File: src/rtl/multicycle_control.sv
// Multi-cycle sequencer for the 16-bit, 4-register CPU datapath: steps each instruction
// through fetch/decode/execute/memory/write-back and counts retired instructions.
module multicycle_control #(
  parameter int unsigned CNT_W   = 16,
  parameter logic [3:0]  HALT_OP = 4'hF
) (
  input  logic             clock,
  input  logic             resetn,
  input  logic [3:0]       opcode,
  input  logic             zero,
  input  logic             mem_ready,
  output logic             mem_req,
  output logic             mem_write,
  output logic             iord,
  output logic             ir_write,
  output logic             pc_write,
  output logic             pc_source,
  output logic             reg_write,
  output logic             reg_dst,
  output logic             mem_to_reg,
  output logic             alu_src_a,
  output logic [1:0]       alu_src_b,
  output logic [2:0]       alu_op,
  output logic             halted,
  output logic             illegal,
  output logic [CNT_W-1:0] instr_count
);

  typedef enum logic [3:0] {
    S_START    = 4'd0,
    S_FETCH    = 4'd1,
    S_DECODE   = 4'd2,
    S_EXEC_R   = 4'd3,
    S_EXEC_I   = 4'd4,
    S_MEM_ADDR = 4'd5,
    S_MEM_RD   = 4'd6,
    S_MEM_WR   = 4'd7,
    S_WB_R     = 4'd8,
    S_WB_I     = 4'd9,
    S_WB_MEM   = 4'd10,
    S_BRANCH   = 4'd11,
    S_STOP     = 4'd12
  } state_t;

  localparam logic [3:0] OP_ADD  = 4'b0000;
  localparam logic [3:0] OP_SUB  = 4'b0001;
  localparam logic [3:0] OP_AND  = 4'b0010;
  localparam logic [3:0] OP_OR   = 4'b0011;
  localparam logic [3:0] OP_ADDI = 4'b0100;
  localparam logic [3:0] OP_LW   = 4'b0101;
  localparam logic [3:0] OP_SW   = 4'b0110;
  localparam logic [3:0] OP_SLT  = 4'b0111;
  localparam logic [3:0] OP_BEQ  = 4'b1000;
  localparam logic [3:0] OP_BNE  = 4'b1001;

  localparam logic [2:0] ALU_ADD = 3'b010;
  localparam logic [2:0] ALU_SUB = 3'b110;
  localparam logic [2:0] ALU_AND = 3'b000;
  localparam logic [2:0] ALU_OR  = 3'b001;
  localparam logic [2:0] ALU_SLT = 3'b111;

  state_t           state_q;
  logic [CNT_W-1:0] count_q;
  logic             halted_q;
  logic             illegal_q;
  logic             retire_s;

  // Sequencer state, sticky stop flags and retired-instruction counter.
  always_ff @(posedge clock or negedge resetn) begin
    if (!resetn) begin
      state_q   <= S_START;
      count_q   <= '0;
      halted_q  <= 1'b0;
      illegal_q <= 1'b0;
    end else begin
      if (retire_s) begin
        count_q <= count_q + CNT_W'(1);
      end
      case (state_q)
        S_START:  state_q <= S_FETCH;
        S_FETCH:  if (mem_ready) state_q <= S_DECODE;
        S_DECODE: begin
          if (opcode == HALT_OP) begin
            state_q  <= S_STOP;
            halted_q <= 1'b1;
          end else begin
            case (opcode)
              OP_ADD, OP_SUB, OP_AND, OP_OR, OP_SLT: state_q <= S_EXEC_R;
              OP_ADDI:                               state_q <= S_EXEC_I;
              OP_LW, OP_SW:                          state_q <= S_MEM_ADDR;
              OP_BEQ, OP_BNE:                        state_q <= S_BRANCH;
              default: begin
                state_q   <= S_STOP;
                halted_q  <= 1'b1;
                illegal_q <= 1'b1;
              end
            endcase
          end
        end
        S_EXEC_R:   state_q <= S_WB_R;
        S_EXEC_I:   state_q <= S_WB_I;
        S_MEM_ADDR: state_q <= (opcode == OP_LW) ? S_MEM_RD : S_MEM_WR;
        S_MEM_RD:   if (mem_ready) state_q <= S_WB_MEM;
        S_MEM_WR:   if (mem_ready) state_q <= S_FETCH;
        S_WB_R, S_WB_I, S_WB_MEM, S_BRANCH: state_q <= S_FETCH;
        S_STOP:     state_q <= S_STOP;
        default:    state_q <= S_START;
      endcase
    end
  end

  // Datapath controls decoded from the current state (plus opcode/zero/mem_ready where needed).
  always_comb begin
    mem_req    = 1'b0;
    mem_write  = 1'b0;
    iord       = 1'b0;
    ir_write   = 1'b0;
    pc_write   = 1'b0;
    pc_source  = 1'b0;
    reg_write  = 1'b0;
    reg_dst    = 1'b0;
    mem_to_reg = 1'b0;
    alu_src_a  = 1'b0;
    alu_src_b  = 2'b00;
    alu_op     = 3'b000;
    retire_s   = 1'b0;
    case (state_q)
      S_FETCH: begin
        mem_req   = 1'b1;
        alu_src_b = 2'b01;
        alu_op    = ALU_ADD;
        ir_write  = mem_ready;
        pc_write  = mem_ready;
      end
      S_DECODE: begin
        alu_src_b = 2'b11;
        alu_op    = ALU_ADD;
        retire_s  = (opcode == HALT_OP);
      end
      S_EXEC_R: begin
        alu_src_a = 1'b1;
        case (opcode)
          OP_ADD:  alu_op = ALU_ADD;
          OP_SUB:  alu_op = ALU_SUB;
          OP_AND:  alu_op = ALU_AND;
          OP_OR:   alu_op = ALU_OR;
          OP_SLT:  alu_op = ALU_SLT;
          default: alu_op = 3'b000;
        endcase
      end
      S_EXEC_I, S_MEM_ADDR: begin
        alu_src_a = 1'b1;
        alu_src_b = 2'b10;
        alu_op    = ALU_ADD;
      end
      S_MEM_RD: begin
        mem_req = 1'b1;
        iord    = 1'b1;
      end
      S_MEM_WR: begin
        mem_req   = 1'b1;
        mem_write = 1'b1;
        iord      = 1'b1;
        retire_s  = mem_ready;
      end
      S_WB_R: begin
        reg_write = 1'b1;
        reg_dst   = 1'b1;
        retire_s  = 1'b1;
      end
      S_WB_I: begin
        reg_write = 1'b1;
        retire_s  = 1'b1;
      end
      S_WB_MEM: begin
        reg_write  = 1'b1;
        mem_to_reg = 1'b1;
        retire_s   = 1'b1;
      end
      S_BRANCH: begin
        alu_src_a = 1'b1;
        alu_op    = ALU_SUB;
        pc_source = 1'b1;
        // beq takes the branch on equal operands, bne on unequal ones
        pc_write  = (opcode == OP_BNE) ? ~zero : zero;
        retire_s  = 1'b1;
      end
      default: begin
        retire_s = 1'b0;
      end
    endcase
  end

  assign halted      = halted_q;
  assign illegal     = illegal_q;
  assign instr_count = count_q;

endmodule

File: config.mk
export PLATFORM = asap7
export DESIGN_NAME = multicycle_control
export DESIGN_NICKNAME = d
export VERILOG_FILES = /design/src/rtl/multicycle_control.sv
export SDC_FILE = /design/constraint.sdc
export NUM_CORES = 1
export LEC_CHECK = 0
export BUFFER_PORTS_ARGS = -buffer_cell BUFx2_ASAP7_75t_R
export CAP_MARGIN = 20
export CORE_MARGIN = 1
export CORE_UTILIZATION = 43
export CORNER = BC
export CTS_CLUSTER_SIZE = 40
export DETAILED_ROUTE_END_ITERATION = 7
export GPL_ROUTABILITY_DRIVEN = 0
export PLACE_DENSITY = 0.67
export SLEW_MARGIN = 20
export SYNTH_ARGS = -nofsm -noshare
export SYNTH_HDL_FRONTEND = slang
export SYNTH_SLANG_ARGS = --single-unit
File: constraint.sdc
# times in ps, capacitances in fF
create_clock -name clock -period 220 [get_ports clock]
set_input_delay 22 -clock clock [delete_from_list [all_inputs] [get_ports clock]]
set_output_delay 22 -clock clock [all_outputs]
set_load 2 [all_outputs]
==> impl_metrics.py, run 1 <==
metrics = {
    "detailed_routing": {
        "wl_per_cell_um": 1.54,
        "wl_m2_um": 172,
        "wl_m3_um": 220,
        "drt-total-wl_um": 452,
        "wl_m4_um": 40,
        "ant_nets": 0,
        "first_pass_iters": 2,
        "vias": 1780,
        "drc": 0,
        "via_per_inst": 6.05,
        "routed.top_layer": "M5",
        "drt_iter0_drc": 59,
    },
    "flow_run": {
        "cap_viol_max_count": 0,
    },
    "synth": {
        "synth_area_um2": 22.4,
        "synth-seq-cells": 22,
        "synth.distinct_cells": 33,
        "ys_seq_area_share_pct": 37.2,
        "synthCells": 167,
        "syn_area_per_cell_um2": 0.134,
        "yosys_warnings": 1,
    },
    "floorplanning": {
        "die_w_um": 9.22,
        "dieArea_um2": 85.0,
        "core_area_um2": 50.4,
        "placementRows": 26,
        "die_y_um": 9.22,
        "start_util_pct": 44.4,
        "ioPinCount": 41,
    },
    "clocking": {
        "cts_buffer_depth": 2,
        "cts_tree": "done",
        "path_clk_slew_ps": 30,
        "cts_buffers": 3,
        "cts_root_buf": "BUFx2",
        "numClockSinks": 22,
        "htree_levels": 1,
        "clock_latency_ps": 36,
    },
    "global_route": {
        "grt_pass1_vias": 1648,
        "grtUsageTotal_pct": 6.55,
        "grt_overflow": 0,
        "grt_pass1_wl_um": 735,
        "grt_max_degree": 23,
    },
    "critical_path": {
        "crit_type": "reg2out",
        "cp_slowest_cell": "DFFASRHQNx1",
        "slowest_delay_ps": 57,
        "worstPathArrival_ps": 192,
        "cp-start-kind": "flop",
        "path_delay_family": "flip-flops",
        "path_max_fanout": 11,
        "crit_path_end_kind": "output port",
        "r2r-start": "state_q[1]$_DFFE_PN0P_",
        "cp_cell_sequence": "BUFx3 > AND2x2 > AND3x1 > AO21x1 > BUFx2",
        "cp.buffers_inverters": 2,
        "worst_ep_required_time_ps": 198,
        "critPathLaunch": "state_q[1]$_DFFE_PN0P_",
    },
    "finish": {
        "syn_to_final_growth_pct": 29.3,
        "design_area_um2": 29.0,
        "final_common_cell": "BUFx2",
        "drive_gt1_share_pct": 42.6,
        "antenna_cells": 0,
        "final_cell_mix": "44 x BUFx2, 23 x INVx1, 22 x DFFASRHQNx1, 22 x TIEHIx1, 15 x BUFx3",
        "finalNetCount": 251,
    },
    "sta": {
        "worst_clock_skew_ps": 4.08,
        "max_freq_ghz": 4.67,
        "fin_crit_sh_pct": 97.3,
        "fin_crit_ps": 214,
        "timing.hold.ws_ps": 2.63,
        "hold_violations": 0,
        "report.final.slew_viol_count": 0,
        "finalSetupViolations": 0,
        "tightest_slew_ps": 71.1,
        "max-slew-margin-rel_pct": 77.8,
        "finalSetupTns_ps": 0,
        "rsz0062_at_grt": "yes",
    },
    "power": {
        "power_per_cell_area_nw_per_um2": 29200,
        "irDropWorstVdd_v": 0.00609,
        "total_leakage_power_nw": 16.8,
    },
    "hold_path": {
        "worstHoldPathType": "in2async",
    },
    "placed_design": {
        "dpl-instance-area_um2": 27.7,
        "hpwl_um": 331,
        "portBuffers": 40,
    },
    "outcome": {
        "outcome": "finished, final reports clean",
    },
}
==> cells in the mapped netlist (all sizes together) <==
master     instances  share of area [%]
INV               25                5.3
NOR3               1                1.3
AND4               6                2.9
AOI211             1               0.78
AOI21              2                1.0
AND5               2                1.0
OR2                1               0.39
AO21               8                3.1
OA222              1               0.78
AO32               2                1.0
NAND2              7                2.7
AND2              12                4.7
AND3              12                4.7
OAI22              1               0.65
OA21               9                4.1
XOR2               1               0.72
OA211              4                2.1
NOR2               9                3.5
OR3               10                4.1
TIEHI              1               0.20
DFFASRHQN         22                 37
XNOR2             13                9.8
AO22               1               0.59
BUF                8                3.4
OR5                1               0.52
OAI21              2                1.0
OR4                5                2.3
==> kinds of logic after synthesis <==
family	count (synthesis)	synth area share, %
other	1	0.195
AND/OR/NAND/NOR	66	28.1
XOR/XNOR	14	10.5
AO/OA/AOI/OAI	31	15.2
buffers and inverters	33	8.72
flip-flops	22	37.2
==> worst paths after layout <==
check	cells after the start	slack, ps	to
min in group clock	3	6	state_q[1]$_DFFE_PN0P_
worst min-delay path	2	3	instr_count[8]$_DFFE_PN0P_
max in group asynchronous	2	201	instr_count[10]$_DFFE_PN0P_
worst max register to register	6	17	instr_count[15]$_DFFE_PN0P_
worst min register to register	1	38	illegal$_DFFE_PN0P_
worst max-delay path	5	6	pc_write
==> final cells by class <==
cell class,instances,area [µm²]
Timing Repair Buffer,58,4.59
Sequential cell,22,8.34
Clock inverter,1,0.0729
Multi-Input combinational cell,111,12.1
Clock buffer,3,0.219
Tap cell,52,1.52
Inverter,25,1.21
Tie cell,22,0.962
Fill cell,322,21.4
==> what timing repair did <==
action / in CTS / in global routing
endpoints found under the hold margin: 22 / 0
setup buffers: 9 / 1
hold buffers: 1 / 0
setup endpoints to repair: 5 / 3
resized for setup: 0 / 1
==> layer usage <==
layer,track usage (%),vias to the layer above
M1,-,679
M2,15.1,960
M3,12.8,115
M4,1.66,26
M5,2.24,0
M6,0,0
M7,0,-
==> sequential cells by signal, summed over array words and instances (netlist names) <==
register	flops
instr_count	16
state_q	4
illegal	1
halted	1
==> stage by stage <==
step                      util (%)  total power [mW]  cells  setup WS [ps]
final                         57.5             0.845    294           6.03
after global routing          57.5             0.875    294         -0.615
after floorplan                  -             0.602    188           10.3
after detailed placement      54.9             0.729    280           22.0
after global placement        54.9             0.730    280           24.1
after CTS                     57.5             0.845    294           1.91
==> power breakdown <==
part           internal [mW]  total [mW]  switching [mW]
logic                  0.285       0.564           0.279
clock network         0.0213      0.0703          0.0490
registers              0.176       0.211          0.0347
total                  0.483       0.845           0.362
No activity file was read; power rests on OpenSTA's default activity.
==> run 2: changes to the inputs <==
--- a/config.mk
+++ b/config.mk
@@ -13,7 +13,7 @@
 export CTS_CLUSTER_SIZE = 40
 export DETAILED_ROUTE_END_ITERATION = 7
 export GPL_ROUTABILITY_DRIVEN = 0
-export PLACE_DENSITY = 0.67
+export PLACE_DENSITY = 0.78
 export SLEW_MARGIN = 20
 export SYNTH_ARGS = -nofsm -noshare
 export SYNTH_HDL_FRONTEND = slang
==> impl_metrics.py, run 2 (same netlist as run 1, synthesis figures left out) <==
metrics = {
    "clocking": {
        "numClockSinks": 22,
        "cts_buffer_depth": 2,
        "cts_tree": "done",
        "htree_levels": 1,
        "cts_buffers": 3,
        "clock_latency_ps": 35,
        "path_clk_slew_ps": 28,
        "cts_root_buf": "BUFx2",
    },
    "outcome": {
        "outcome": "finished, final reports clean",
    },
    "placed_design": {
        "hpwl_um": 340,
        "portBuffers": 40,
    },
    "critical_path": {
        "r2r-start": "state_q[1]$_DFFE_PN0P_",
        "critPathLaunch": "state_q[3]$_DFFE_PN0P_",
        "path_max_fanout": 8,
        "worstPathArrival_ps": 194,
        "worst_ep_required_time_ps": 198,
        "crit_path_end_kind": "output port",
        "cp-start-kind": "flop",
        "reg2reg_slack_ps": 23,
        "crit_type": "reg2out",
    },
    "finish": {
        "drive_gt1_share_pct": 42.3,
        "syn_to_final_growth_pct": 28.8,
        "final_common_cell": "BUFx2",
        "final_cell_mix": "42 x BUFx2, 22 x INVx1, 22 x DFFASRHQNx1, 22 x TIEHIx1, 14 x BUFx3",
        "antenna_cells": 0,
        "finalNetCount": 248,
        "largest_reg_flops": 16,
    },
    "sta": {
        "tightest_slew_ps": 72.5,
        "timing.hold.ws_ps": 3.42,
        "finalSetupViolations": 0,
        "max-slew-margin-rel_pct": 77.4,
        "report.final.slew_viol_count": 0,
        "rsz0062_at_grt": "yes",
        "fin_crit_sh_pct": 98.4,
        "hold_violations": 0,
        "worst_clock_skew_ps": 3.07,
        "fin_crit_ps": 216,
        "max_freq_ghz": 4.62,
    },
    "hold_path": {
        "worstHoldPathType": "in2async",
    },
    "global_route": {
        "grt.busiest_layer": "M2",
        "grt_util_m4_pct": 3.09,
        "grt_overflow": 0,
        "grt_util_m2_pct": 15.1,
        "grtUsageTotal_pct": 6.49,
        "grt_pass1_vias": 1624,
        "grtUsagem3_pct": 12.2,
        "grt_pass1_wl_um": 738,
        "grt_max_degree": 23,
    },
    "detailed_routing": {
        "wl_per_cell_um": 1.53,
        "first_pass_iters": 3,
        "drc": 0,
        "ant_nets": 0,
        "drt-total-wl_um": 445,
        "via_per_inst": 5.96,
        "vias": 1734,
        "drt_iter0_drc": 14,
    },
    "power": {
        "power_frac_clock_pct": 10.1,
        "p_seq_share_pct": 24.5,
        "p_int_uw": 488,
        "finalPower_uw": 843,
        "irDropWorstVdd_v": 0.00613,
        "p_comb_share_pct": 65.4,
        "total_leakage_power_nw": 16.9,
        "power_per_cell_area_nw_per_um2": 29200,
        "p_sw_share_pct": 42.1,
        "p_sw_uw": 355,
    },
    "floorplanning": {
        "ioPinCount": 41,
        "placementRows": 26,
        "dieArea_um2": 85.0,
        "start_util_pct": 44.4,
        "die_y_um": 9.22,
        "die_w_um": 9.22,
        "core_area_um2": 50.4,
    },
    "flow_run": {
        "cap_viol_max_count": 0,
    },
}
## run 2: cell types whose count changed in the layout (fill, tap and decap cells not counted)
cell,before,now
BUFx8,0,1
BUFx2,44,42
INVx3,1,0
BUFx3,15,14
INVx1,23,22
INVx2,1,2
## run 2: final cells by class
class	count	area [µm²]
well taps	52	1.52
inverters	25	1.22
flip-flops and latches	22	8.34
repair buffers	55	4.36
multi-input cells	111	12.1
clock buffers	4	0.394
tie cells	22	0.962
fillers	285	21.5
## run 2: worst paths after layout
| kind | to | cells after the start |
|---|---|---|
| worst max register to register | instr_count[15]$_DFFE_PN0P_ | 6 |
| min in group clock | state_q[1]$_DFFE_PN0P_ | 3 |
| worst min-delay path | instr_count[10]$_DFFE_PN0P_ | 2 |
| worst min register to register | illegal$_DFFE_PN0P_ | 1 |
| worst max-delay path | alu_op[1] | 7 |
| max in group asynchronous | instr_count[0]$_DFFE_PN0P_ | 2 |
## run 2: repair_timing
item,CTS,global route
resized for setup,4,3
setup buffers,1,4
endpoints found under the setup margin,2,3
endpoints found under the hold margin,22,0
hold buffers,1,0
## run 2: through the flow
stage	util, %	instances	worst slack (ps)	TNS, ps	area, µm²
after CTS	56.5	287	1.97	0	28.5
after detailed placement	55.1	281	25.7	0	27.8
after global placement	55.1	281	27.6	0	27.8
after floorplan	-	188	10.3	0	23.3
after global routing	57.3	291	-1.12	-1.82	28.9
final	57.3	291	3.53	0	28.9
## run 2: layer usage
| layer | wire length [µm] | part of all wire [%] | vias to the layer above |
|---|---|---|---|
| M7 | 0 | 0 | - |
| M6 | 0 | 0 | 0 |
| M5 | 8 | 1.8 | 0 |
| M4 | 49 | 11 | 14 |
| M3 | 213 | 48 | 103 |
| M2 | 173 | 39 | 942 |
| M1 | - | - | 675 |
## run 2: power by group through the flow
stage | Combinational (mW) | Clock, mW | Sequential, mW
finish | 0.551 | 0.0847 | 0.207
global route | 0.572 | 0.0887 | 0.210
floorplan | 0.383 | 0 | 0.219
CTS | 0.534 | 0.0863 | 0.207
detailed placement | 0.517 | 0 | 0.213
global placement | 0.514 | 0 | 0.213
## run 2: worst max-delay path, stage by stage (launching register included)
cell	delay [ps]
DFFASRHQNx1	48
BUFx6f	17
INVx2	7
BUFx6f	15
OR3x1	19
AND2x2	14
OA222x2	21
BUFx3	14
==> run 3: changes to the inputs <==
--- a/config.mk
+++ b/config.mk
@@ -7,7 +7,7 @@
 export LEC_CHECK = 0
 export BUFFER_PORTS_ARGS = -buffer_cell BUFx2_ASAP7_75t_R
 export CAP_MARGIN = 20
-export CORE_MARGIN = 1
+export CORE_MARGIN = 0.5
 export CORE_UTILIZATION = 43
 export CORNER = BC
 export CTS_CLUSTER_SIZE = 40
==> impl_metrics.py, run 3 (same netlist as run 1, synthesis figures left out) <==
metrics = {
    "outcome": {
        "outcome": "finished, final reports clean",
    },
    "sta": {
        "tightest_slew_ps": 72.7,
        "finalSetupViolations": 0,
        "max-slew-margin-rel_pct": 77.3,
        "max_freq_ghz": 4.66,
        "rsz0062_at_grt": "no",
        "report.final.slew_viol_count": 0,
        "fin_crit_sh_pct": 97.5,
        "fin_crit_ps": 214,
        "finalSetupTns_ps": 0,
        "hold_violations": 0,
        "worst_clock_skew_ps": 2.84,
    },
    "hold_path": {
        "worstHoldPathType": "in2async",
    },
    "critical_path": {
        "worstSetupEndpoint": "alu_op[0]",
        "crit_type": "reg2out",
        "worst_ep_required_time_ps": 198,
        "r2r-end": "instr_count[15]$_DFFE_PN0P_",
        "r2r_cells": 6,
        "crit_path_end_kind": "output port",
        "critPathLaunch": "state_q[0]$_DFFE_PN0P_",
        "r2r-start": "state_q[0]$_DFFE_PN0P_",
        "worstPathArrival_ps": 193,
        "path_max_fanout": 3,
        "reg2reg_slack_ps": 14,
        "cp-start-kind": "flop",
    },
    "detailed_routing": {
        "wl_m3_um": 210,
        "drt_iter0_drc": 46,
        "via_per_inst": 5.99,
        "wl_per_cell_um": 1.45,
        "wl_m2_um": 161,
        "wl_m4_um": 37,
        "drc": 0,
        "drt-total-wl_um": 422,
        "ant_nets": 0,
        "first_pass_iters": 3,
        "vias": 1743,
    },
    "flow_run": {
        "cap_viol_max_count": 0,
    },
    "power": {
        "irDropWorstVdd_v": 0.00637,
        "finalPower_uw": 829,
        "total_leakage_power_nw": 16.7,
        "power_per_cell_area_nw_per_um2": 28800,
    },
    "global_route": {
        "grt_overflow": 0,
        "grtUsageTotal_pct": 8.20,
        "grt_max_degree": 23,
        "grt_pass1_vias": 1638,
        "grt_pass1_wl_um": 713,
    },
    "floorplanning": {
        "dieArea_um2": 67.6,
        "core_area_um2": 50.0,
        "placementRows": 26,
        "die_w_um": 8.22,
        "ioPinCount": 41,
        "start_util_pct": 44.8,
        "die_y_um": 8.22,
    },
    "clocking": {
        "cts_tree": "done",
        "numClockSinks": 22,
        "path_clk_slew_ps": 29,
        "cts_buffer_depth": 2,
        "clock_latency_ps": 36,
        "htree_levels": 1,
        "cts_buffers": 3,
        "cts_root_buf": "BUFx2",
    },
    "finish": {
        "finalNetCount": 248,
        "multi_input_area_um2": 12.1,
        "antenna_cells": 0,
        "fill_cells": 289,
        "final_cell_mix": "43 x BUFx2, 23 x INVx1, 22 x DFFASRHQNx1, 22 x TIEHIx1",
        "design_area_um2": 28.8,
        "drive_gt1_share_pct": 41.8,
        "syn_to_final_growth_pct": 28.5,
        "final_common_cell": "BUFx2",
        "largest_reg_flops": 16,
        "seqCellArea_um2": 8.34,
    },
    "placed_design": {
        "hpwl_um": 309,
        "portBuffers": 40,
        "dpl-instance-area_um2": 27.7,
    },
}
[run 3: area by class of cell]
cell class	instances	share of cell area (%)
multi-input combinational	111	41.9
sequential	22	29.0
timing repair buffer	55	15.3
tap	52	5.27
inverter	25	4.20
tie	22	3.34
clock buffer	3	0.759
clock inverter	1	0.253
[run 3: critical path, stage by stage (launching register included)]
cell and delay [ps]:
DFFASRHQNx1 55, BUFx3 20, NOR2x1 14, AND2x2 21, AND5x1 31, BUFx3 15
[run 3: report_power, final]
part           total (mW)  internal, mW  leakage (nW)  switching (mW)
Sequential          0.210         0.176          2.56          0.0337
Combinational       0.549         0.274          14.0           0.275
Clock              0.0697        0.0213         0.179          0.0484
Total               0.829         0.472          16.7           0.357
[run 3: what timing repair did]
item | 4_1_cts | 5_1_grt
setup buffers | 5 | 2
resized for setup | 3 | 1
hold endpoints to repair | 22 | 0
endpoints found under the setup margin | 5 | 3
hold buffers | 1 | 0
cloned | 0 | 0
[run 3: metrics by stage]
step / std cells / hold WS, ps / util (%) / setup slack [ps]
6_report: 291 / 1.76 / 57.5 / 5.50
5_1_grt: 291 / 1.42 / 57.5 / 0.146
4_1_cts: 290 / 3.05 / 57.3 / 0.780
3_5_place_dp: 280 / 34.1 / 55.4 / 27.1
3_3_place_gp: 280 / 33.5 / 55.4 / 28.5
2_1_floorplan: 188 / 5.10 / - / 10.3
[run 3: metal layers]
| layer | GRT usage, % | share of wire, % | up-vias |
|---|---|---|---|
| M7 | 0 | 0 | - |
| M1 | - | - | 675 |
| M2 | 19.3 | 38 | 944 |
| M4 | 1.91 | 8.8 | 18 |
| M6 | 0 | 0 | 0 |
| M5 | 3.16 | 3.1 | 0 |
| M3 | 15.8 | 50 | 106 |
[run 3: worst min-delay path by stage]
stage,start,to,cells after the start
2_1_floorplan,resetn,halted$_DFFE_PN0P_,0
3_3_place_gp,resetn,instr_count[8]$_DFFE_PN0P_,1
3_5_place_dp,resetn,instr_count[9]$_DFFE_PN0P_,1
4_1_cts,resetn,instr_count[9]$_DFFE_PN0P_,2
5_1_grt,resetn,instr_count[9]$_DFFE_PN0P_,2
6_report,resetn,instr_count[9]$_DFFE_PN0P_,2
